===== src/rtl/musa_if_pkg.sv =====
// Shared types and constants for the MUSA IF-stage PC sequencer.
// Latency: n/a (declarations only).
// Backpressure: n/a.
package musa_if_pkg;

    localparam int PC_W = 32;

    localparam logic [PC_W-1:0] RESET_VECTOR_DEF = 32'h0000_0000;
    localparam logic [PC_W-1:0] TRAP_VECTOR_DEF  = 32'h0000_0010;

    typedef enum logic [1:0] {
        RUN      = 2'd0,
        RET_WAIT = 2'd1,
        HALTED   = 2'd2,
        FAULT    = 2'd3
    } seq_state_t;

    // Sequential successor; wraps modulo 2^PC_W.
    function automatic logic [PC_W-1:0] pc_inc(input logic [PC_W-1:0] cur);
        return cur + {{(PC_W-1){1'b0}}, 1'b1};
    endfunction

endpackage


===== src/rtl/pc_next_sel.sv =====
// Next-PC priority mux: fault > halt > ret > call > jump/branch > sequential.
// Latency: purely combinational.
// Backpressure: stall holds pc/state and suppresses both stack strobes.
//
// Ports: state/requests/fault_edge in, current pc, target and popped stack
// value in; next pc, next state, next trap flag and push/pop strobes out.
// Optional build macro: PC_SEQ_TRAP_EN (fault vectors to TRAP_VECTOR
// instead of parking in FAULT).
module pc_next_sel
    import musa_if_pkg::*;
#(
    parameter logic [PC_W-1:0] TRAP_VECTOR = TRAP_VECTOR_DEF
) (
    input  seq_state_t      state,
    input  logic            stall,
    input  logic            halt,
    input  logic            jump,
    input  logic            branch,
    input  logic            call,
    input  logic            ret,
    input  logic            fault_edge,
    input  logic [PC_W-1:0] pc,
    input  logic [PC_W-1:0] target,
    input  logic [PC_W-1:0] stack_out,
    output logic [PC_W-1:0] pc_nxt,
    output seq_state_t      state_nxt,
    output logic            trap_nxt,
    output logic            push,
    output logic            pop
);

    logic [PC_W-1:0] fault_pc;
    seq_state_t      fault_state;
    logic            fault_trap;

`ifdef PC_SEQ_TRAP_EN
    assign fault_pc    = TRAP_VECTOR;
    assign fault_state = RUN;
    assign fault_trap  = 1'b1;
`else
    logic unused_trap_vector;
    assign unused_trap_vector = ^TRAP_VECTOR;
    assign fault_pc    = pc;
    assign fault_state = FAULT;
    assign fault_trap  = 1'b0;
`endif

    always_comb begin
        pc_nxt    = pc;
        state_nxt = state;
        trap_nxt  = 1'b0;
        push      = 1'b0;
        pop       = 1'b0;
        case (state)
            RUN: begin
                // The fault edge lasts one cycle only, so it is honoured
                // even while stalled rather than being lost.
                if (fault_edge) begin
                    pc_nxt    = fault_pc;
                    state_nxt = fault_state;
                    trap_nxt  = fault_trap;
                end else if (!stall) begin
                    if (halt) begin
                        state_nxt = HALTED;
                    end else if (ret) begin
                        pop       = 1'b1;
                        state_nxt = RET_WAIT;
                    end else if (call) begin
                        push   = 1'b1;
                        pc_nxt = target;
                    end else if (jump || branch) begin
                        pc_nxt = target;
                    end else begin
                        pc_nxt = pc_inc(pc);
                    end
                end
            end
            RET_WAIT: begin
                // A pop from an empty stack shows up here as the fault edge.
                if (fault_edge) begin
                    pc_nxt    = fault_pc;
                    state_nxt = fault_state;
                    trap_nxt  = fault_trap;
                end else if (!stall) begin
                    pc_nxt    = stack_out;
                    state_nxt = RUN;
                end
            end
            default: ;  // HALTED and FAULT are left only through reset
        endcase
    end

endmodule


===== src/rtl/pc_sequencer.sv =====
// Program-counter sequencer for the IF stage, driving the return-address stack.
// Latency: redirect 1 cycle, return 2 cycles (pop edge, load edge).
// Backpressure: stall holds pc/state; strobes drop to 0 and requests are lost.
//
// Ports: clock, reset (async active-low); stall/halt/jump/branch/call/ret and
// target from upstream; stackOut/stackOverflow from Stack; pc, stackData,
// writeStack, readStack, busy, halted, trap out.
// Optional build macro: PC_SEQ_TRAP_EN (stack fault vectors to TRAP_VECTOR
// with a one-cycle trap pulse; otherwise the core freezes in FAULT).
module pc_sequencer
    import musa_if_pkg::*;
#(
    parameter logic [31:0] RESET_VECTOR = RESET_VECTOR_DEF,
    parameter logic [31:0] TRAP_VECTOR  = TRAP_VECTOR_DEF
) (
    input  logic        clock,
    input  logic        reset,
    input  logic        stall,
    input  logic        halt,
    input  logic        jump,
    input  logic        branch,
    input  logic        call,
    input  logic        ret,
    input  logic [31:0] target,
    input  logic [31:0] stackOut,
    input  logic        stackOverflow,
    output logic [31:0] pc,
    output logic [31:0] stackData,
    output logic        writeStack,
    output logic        readStack,
    output logic        busy,
    output logic        halted,
    output logic        trap
);

    seq_state_t      state_q;
    seq_state_t      state_nxt;
    logic            ovf_q;
    logic            fault_edge;
    logic [PC_W-1:0] pc_nxt;
    logic            trap_nxt;
    logic            push_sel;
    logic            pop_sel;

    // Stack's flag is sticky, so only its rising edge counts as a new fault.
    assign fault_edge = stackOverflow & ~ovf_q;

    pc_next_sel #(
        .TRAP_VECTOR (TRAP_VECTOR)
    ) u_next_sel (
        .state      (state_q),
        .stall      (stall),
        .halt       (halt),
        .jump       (jump),
        .branch     (branch),
        .call       (call),
        .ret        (ret),
        .fault_edge (fault_edge),
        .pc         (pc),
        .target     (target),
        .stack_out  (stackOut),
        .pc_nxt     (pc_nxt),
        .state_nxt  (state_nxt),
        .trap_nxt   (trap_nxt),
        .push       (push_sel),
        .pop        (pop_sel)
    );

    assign stackData  = pc_inc(pc);
    // Keep Stack untouched while the core is held in reset.
    assign writeStack = push_sel & reset;
    assign readStack  = pop_sel & reset;

    always_ff @(posedge clock or negedge reset) begin
        if (!reset) begin
            pc      <= RESET_VECTOR;
            state_q <= RUN;
            busy    <= 1'b0;
            halted  <= 1'b0;
            trap    <= 1'b0;
            ovf_q   <= 1'b0;
        end else begin
            pc      <= pc_nxt;
            state_q <= state_nxt;
            busy    <= (state_nxt == RET_WAIT);
            halted  <= (state_nxt == HALTED) || (state_nxt == FAULT);
            trap    <= trap_nxt;
            ovf_q   <= stackOverflow;
        end
    end

endmodule


===== config.mk =====
export PLATFORM = asap7
export DESIGN_NAME = pc_sequencer
export DESIGN_NICKNAME = d
export VERILOG_FILES = /design/src/rtl/musa_if_pkg.sv /design/src/rtl/pc_next_sel.sv /design/src/rtl/pc_sequencer.sv
export SDC_FILE = /design/constraint.sdc
export NUM_CORES = 1
export LEC_CHECK = 0
export BUFFER_PORTS_ARGS = -buffer_cell BUFx2_ASAP7_75t_R
export CAP_MARGIN = 20
export CORE_AREA = 2.5 2.5 11.1 15.5
export CORNER = BC
export CTS_CLUSTER_SIZE = 10
export DETAILED_ROUTE_END_ITERATION = 7
export DIE_AREA = 0 0 13.6 18
export PLACE_DENSITY = 0.73
export SYNTH_ARGS = -nofsm -noshare
export SYNTH_HDL_FRONTEND = slang
export SYNTH_SLANG_ARGS = --single-unit
export TNS_END_PERCENT = 1

===== constraint.sdc =====
# times in ps, capacitances in fF
create_clock -name clock -period 275 [get_ports clock]
set_clock_uncertainty 10 [all_clocks]
set_input_delay 13.75 -clock clock [delete_from_list [all_inputs] [get_ports clock]]
set_output_delay 13.75 -clock clock [all_outputs]
set_load 0.5 [all_outputs]

# Word level (Yosys, flattened, before mapping)
# Cells that the tools add are included.
[word_totals]
reg_bits = 37
input_bits = 73
elab_cells = 52
output_inout_bits = 69
[classes]
n_mux = 27
reduce_logical = 5
bitwise_logic = 4
add_sub_neg = 1
n_eq_ne = 10
[ops]
columns = ["operator", "count"]
rows = [
  ["two-way mux 32 bit", 8],
  ["one-hot mux 32 bit (2 select lines)", 1],
  ["adder 32 x 1 -> 32 bit, second input constant", 1],
  ["two-way mux 2 bit", 6],
  ["inequality test 2 bit, second input constant", 6],
  ["two-way mux 1 bit", 11],
  ["AND reduction 7 bit", 1],
  ["== test 2 x 1 -> 1 bit, second input constant", 2],
  ["== test 2 bit, second input constant", 2],
  ["one-hot mux 2 bit (2 select lines)", 1],
  ["AND 1 bit", 3],
  ["logical NOT 2 bit", 1],
  ["logical OR 1 bit", 2],
  ["nonzero test 2 bit", 1],
  ["inverter 1 bit", 1],
]

# Longest topological paths before layout
# Gate-level depths: netlist of run 1.
[depth]
word_depth = 8
depth_mapped = 7
depth_no_buf = 5

# Modules after synthesis
# A second synthesis of run 1 with hierarchy kept.
[hier_totals]
cells_unflattened = 460
area_unflattened_um2 = 55.681
[by_module_without_submodules]
columns = ["module", "seq_area_each_um2", "cells_each", "area_per_inst_um2", "n_inst"]
rows = [
  ["pc_next_sel", 0.000, 303, 30.749, 1],
  ["pc_sequencer", 14.026, 157, 24.932, 1],
]

# Least setup slack after synthesis of run 1
# No wires, ideal clock.
[synth_timing]
path_kind = "register to output"
startpoint = "reg pc[0]"
endpoint = "out stackData[31]"
required_time_ps = 251.2
n_path_buf = 2
stages_incl_launch_ff = 8
t_arrival_ps = 230.1
path_slack_ps = 21.2
path_cell_list = "DFFASRHQNx1 -> OR5x1 -> BUFx6f -> NOR3x1 -> AND3x1 -> BUFx2 -> AND3x1 -> XNOR2x2"
[synth_via]
elab_chain_len = 1
[synth_lines]
columns = ["item", "line_no", "rtl"]
rows = [
  ["from (decl)", "pc_sequencer.sv:27", "output logic [31:0] pc,"],
  ["from (signal assigned)", "pc_sequencer.sv:83", "pc <= pc_nxt;"],
  ["adder 32 x 1 -> 32 bit", "musa_if_pkg.sv:20", "return cur + {{(PC_W-1){1'b0}}, 1'b1};"],
  ["to (decl)", "pc_sequencer.sv:28", "output logic [31:0] stackData,"],
]
# No other way between the ends.

# Worst setup path after layout of run 1
[layout_timing]
startpoint = "reg pc[3]"
endpoint = "out stackData[29]"
# The elaborated chain is that of the path after synthesis.

==> out/qor.yml, run 1 <==
place_area_um2: 61.7
wire_per_inst_um: 2.25
pwr-share-clk: 0.408
die_x_um: 13.6
grt_max_degree: 37
cts_root_buffer: "BUFx4"
placedCellCount: 647
yosysTopAreaCellShare: 0.286
ys_ff_latch: 36
hold_path.class: "input pin to flop"
coreArea_um2: 108
ys_warn_count: 1
seqPwrFrac: 0.364
drv_slew: 0
drive_gt1_frac: 0.560
worstPathArrival_ps: 247
place.gp.congestion: 0.590
die_height_um: 18
rsz0062_at_grt: "yes"
cts_buffers: 5
path_class: "flop to primary output"
power_density_mw_per_mm2: 4950
grt_pass1_vias: 4622
area_growth_pct: 41.8
min_period_over_period: 0.985
die_area_um2: 245
grt_pass1_wl_um: 2410
syn_area_per_cell_um2: 0.123
nets: 701
worst_pin_slew_ps: 103
io_pins: 142
final_core_util: 0.624
rows: 47
share_comb_of_total_power: 0.228
synthCells: 386
clkSinkCount: 36
finalNonFillerCells: 723
cp-end-kind: "primary output"
setup_viol_count_final: 0
power.share.switching: 0.299
n_antenna_cell: 0
cts_max_path_buffers: 2
htreeDepth: 2
drt_iter0_markers: 143
peakVddDrop_uv: 2200
ant_nets: 0
max-slew-margin-rel: 0.679
synth_area_um2: 47.7
overflow: 0
crit_required_ps: 251
yosysMostFrequentCell: "INVx1"
drc: 0
portBuffers: 140
power_switching_uw: 99.9
synth_ff_type: "DFFASRHQNx1"
fmax_ghz: 3.69
power.internal_uw: 235
maxCapViolCount: 0
drtPass1Iterations: 4
yosysTopAreaCell: "DFFASRHQNx1"
synth.distinct_cells: 38
synth.area.top_cells: "DFFASRHQNx1 (29%), OA21x2 (7.7%), AO21x1 (7.5%)"
drt-total-wl_um: 1630
final_area_um2: 67.6
hold_violations: 0
initial_core_util: 0.440
status: "complete, no violations"
viasPerCell: 6.74
async_reset_ff_frac: 1.00
route.vias.total: 4870
seq_area_frac_synth: 0.286
clk_pin_slew_ps: 17
grtUsageTotal: 0.0778
path_max_fanout: 5
period_minus_slack_ps: 271
clock_latency_ps: 42
cts_tree: "done"
startpoint_type: "flop"
synthTopCellsByCount: "INVx1 (42), AO21x1 (41), DFFASRHQNx1 (36), OA21x2 (36), AND2x2 (30)"
hpwl_um: 1320
power.total_uw: 335
leakagePower_nw: 44.7
## per-layer routing
layer  vias to the layer above  track usage  wire length (um)
M3                         359        0.166               800
M5                           0       0.0335               126
M7                           -            0                 0
M2                        2596        0.130               466
M6                           0            0                 0
M1                        1829            -                 -
M4                          86       0.0486               233
## cell usage in the layout, fill, tap and decap left out, drive strengths merged, types with 9 or more instances in the layout
cell	n
AND3	18
OA211	12
NAND2	13
OR3	28
AO221	13
AO21	41
TIEHI	36
DFFASRHQN	36
XNOR2	17
BUF	233
INV	42
AND2	30
OA21	36
OR4	13
OR2	9
## power by group through the flow
stage	registers [mW]	logic (mW)	clock network (mW)
floorplan	0.125	0.0300	0
global placement	0.125	0.0612	0
detailed placement	0.125	0.0616	0
CTS	0.122	0.0754	0.137
global route	0.122	0.0797	0.141
finish	0.122	0.0761	0.137
## layout make-up
cell class              instances  area (um2)
clock buffers                   8       0.831
fillers                       647        40.7
inverters                      42        1.84
multi-input cells             281        30.0
flip-flops and latches         36        13.6
well taps                      94        2.74
tie cells                      37        1.62
repair buffers                225        16.9
## state kept, by name (all words and copies together), names as in the netlist
signal	cells
pc	32
busy	1
state_q	1
ovf_q	1
halted	1
## final timing paths
check	startpoint	end	slack [ps]	cells past startpoint
max	pc[3]	stackData[29]	4	6
min	target[4]	pc[4]	0.5	5
max reg2reg	state_q[0]	pc[24]	24	7
min reg2reg	ovf_q	halted	46	2
max in group asynchronous	reset	pc[13]	224	4
min in group asynchronous	reset	state_q[0]	5	4
## repair_timing
action                                 4_1_cts  5_1_grt
endpoints found under the hold margin       66        1
setup buffers                                0        7
resized for setup                            1        3
pin swaps                                    2        5
hold buffers                                60        1
setup endpoints to repair                    5        6
## critical path: stages, from the launching register on
cell         delay (ps)
DFFASRHQNx1          48
OR5x1                44
OR4x1                37
OR3x2                32
OA21x2               20
AOI21x1               9
BUFx3                14
## cell families (layout without fill, tap and decap cells)
logic type             Yosys count  in the layout  share of synthesized area
AND/OR/NAND/NOR                134            134                      0.264
AO/OA/AOI/OAI                  129            129                      0.303
buffers and inverters           67            275                     0.0835
flip-flops                      36             36                      0.286
XOR/XNOR                        18             18                     0.0609
other                            2             37                    0.00184
## through the flow
step                hold slack, ps  TNS (ps)  worst slack (ps)
global placement              8.15         0              40.4
global route                 0.351    -0.698            -0.698
detailed placement            8.30         0              37.6
finish                       0.536         0              4.05
CTS                          0.247    -0.763            -0.763
floorplan                    -13.2         0              21.2
Note: power is estimated with default switching activity, not from simulation.
==> run 2: changes to the inputs <==
- clock period: 275 -> 330 ps (I/O delays scaled with it)
==> run 2 against run 1 <==
First-iteration DRC count shrank 20%. Setup slack improved by 4.5 ps. Power is 5.3% lower. Sequential power down 17%. Sequential share of layout area rose by 0.59 points. Worst hold slack gained 0.39 ps. Via count is 1.5% lower. Critical path type unchanged. Highest routed layer unchanged.
==> out/qor.yml, run 2 (same netlist as run 1, synthesis figures left out) <==
status: "complete, no violations"
cp_cell_sequence: "OR5x1 > OR3x1 > OR4x1 > XNOR2x1 > BUFx2"
n_antenna_cell: 0
rsz0062_at_grt: "no"
critPathTopFamily: "simple AND/OR/NAND/NOR gates"
io_pins: 142
grtUsageTotal: 0.0795
route.vias.total: 4795
clkSinkCount: 36
area_growth_pct: 37.8
max-slew-margin-rel: 0.541
largest-register: "pc"
worst_pin_slew_ps: 147
cts_root_buffer: "BUFx4"
die_height_um: 18
cts_max_path_buffers: 2
die_area_um2: 245
period_minus_slack_ps: 321
viasPerCell: 6.87
setup_ws_ps: 8.58
critPathMaxStageDelay_ps: 63
fin_setup_tns_ps: 0
cts_tree: "done"
cpMaxStageDelayCell: "DFFASRHQNx1"
drt_iter0_markers: 115
crit_buf_inv: 1
fillers: 633
hpwl_um: 1330
leakagePower_nw: 41.7
place.gp.congestion: 0.591
multiInputGateArea_um2: 29.9
overflow: 0
r2r_setup_slack_ps: 37
wire_per_inst_um: 2.39
clock_latency_ps: 43
seqCellArea_um2: 13.6
power_density_mw_per_mm2: 4820
path_max_fanout: 9
grt_pass1_vias: 4522
portBuffers: 140
largest_reg_flops: 32
ant_nets: 0
hold_violations: 0
coreArea_um2: 108
layout_common_cells: "BUFx2 (193), INVx1 (42), AO21x1 (41)"
crit_required_ps: 304
peakVddDrop_uv: 2570
cts_buffers: 5
power.total_uw: 317
whs_ps: 0.931
drtPass1Iterations: 4
place_ws_ps: 54.4
final_core_util: 0.607
drt-total-wl_um: 1670
clk_pin_slew_ps: 18
drv_slew: 0
cp-end-kind: "primary output"
drc: 0
grt_max_degree: 35
maxCapViolCount: 0
hold_path.class: "input pin to flop"
grt_pass1_wl_um: 2430
layout_commonest_cell: "BUFx2"
nets: 676
die_x_um: 13.6
initial_core_util: 0.440
fmax_ghz: 3.11
startpoint_type: "flop"
path_class: "flop to primary output"
setup_viol_count_final: 0
ctsResizeCount: 0
rows: 47
worstPathArrival_ps: 295
min_period_over_period: 0.974
htreeDepth: 2
drive_gt1_frac: 0.536
run 2: tightest hold or removal path: stages:
cell	delay (ps)
BUFx2	11
OA21x2	16
AO21x1	13
OA21x2	11
run 2: final cells by class:
class | count | area share
Timing Repair Buffer | 200 | 0.224
Inverter | 42 | 0.0280
Clock buffer | 8 | 0.0175
Tap cell | 94 | 0.0417
Sequential cell | 36 | 0.208
Multi-Input combinational cell | 281 | 0.456
Tie cell | 37 | 0.0246
run 2: path summary, 6_finish.rpt:
path,from,end,cells past startpoint
setup reg to reg,halted,pc[25],6
max in group asynchronous,reset,pc[31],4
hold reg to reg,ovf_q,halted,2
min in group asynchronous,reset,pc[1],3
setup / recovery,pc[0],stackData[25],5
hold / removal,stackOut[16],pc[16],4
run 2: where the power goes:
part | leakage (nW) | internal, mW | switching [mW]
combinational | 36.9 | 0.0362 | 0.0266
sequential | 3.84 | 0.101 | 0.000461
clock | 0.989 | 0.0906 | 0.0620
run 2: metal layers:
metal | vias up | routed length (um) | GRT usage
M6 | 0 | 0 | 0
M7 | - | 0 | 0
M5 | 0 | 121 | 0.0356
M4 | 100 | 231 | 0.0503
M1 | 1779 | - | -
M3 | 376 | 843 | 0.173
M2 | 2540 | 470 | 0.127
run 2: stage by stage:
step | area [um2] | std cells
3_5_place_dp | 60.7 | 637
4_1_cts | 65.5 | 695
5_1_grt | 65.7 | 698
6_report | 65.7 | 698
3_3_place_gp | 60.7 | 637
2_1_floorplan | 49.2 | 421
run 2: what timing repair did:
action,CTS,global route
setup buffers,0,0
endpoints found under the hold margin,65,2
hold buffers,50,3
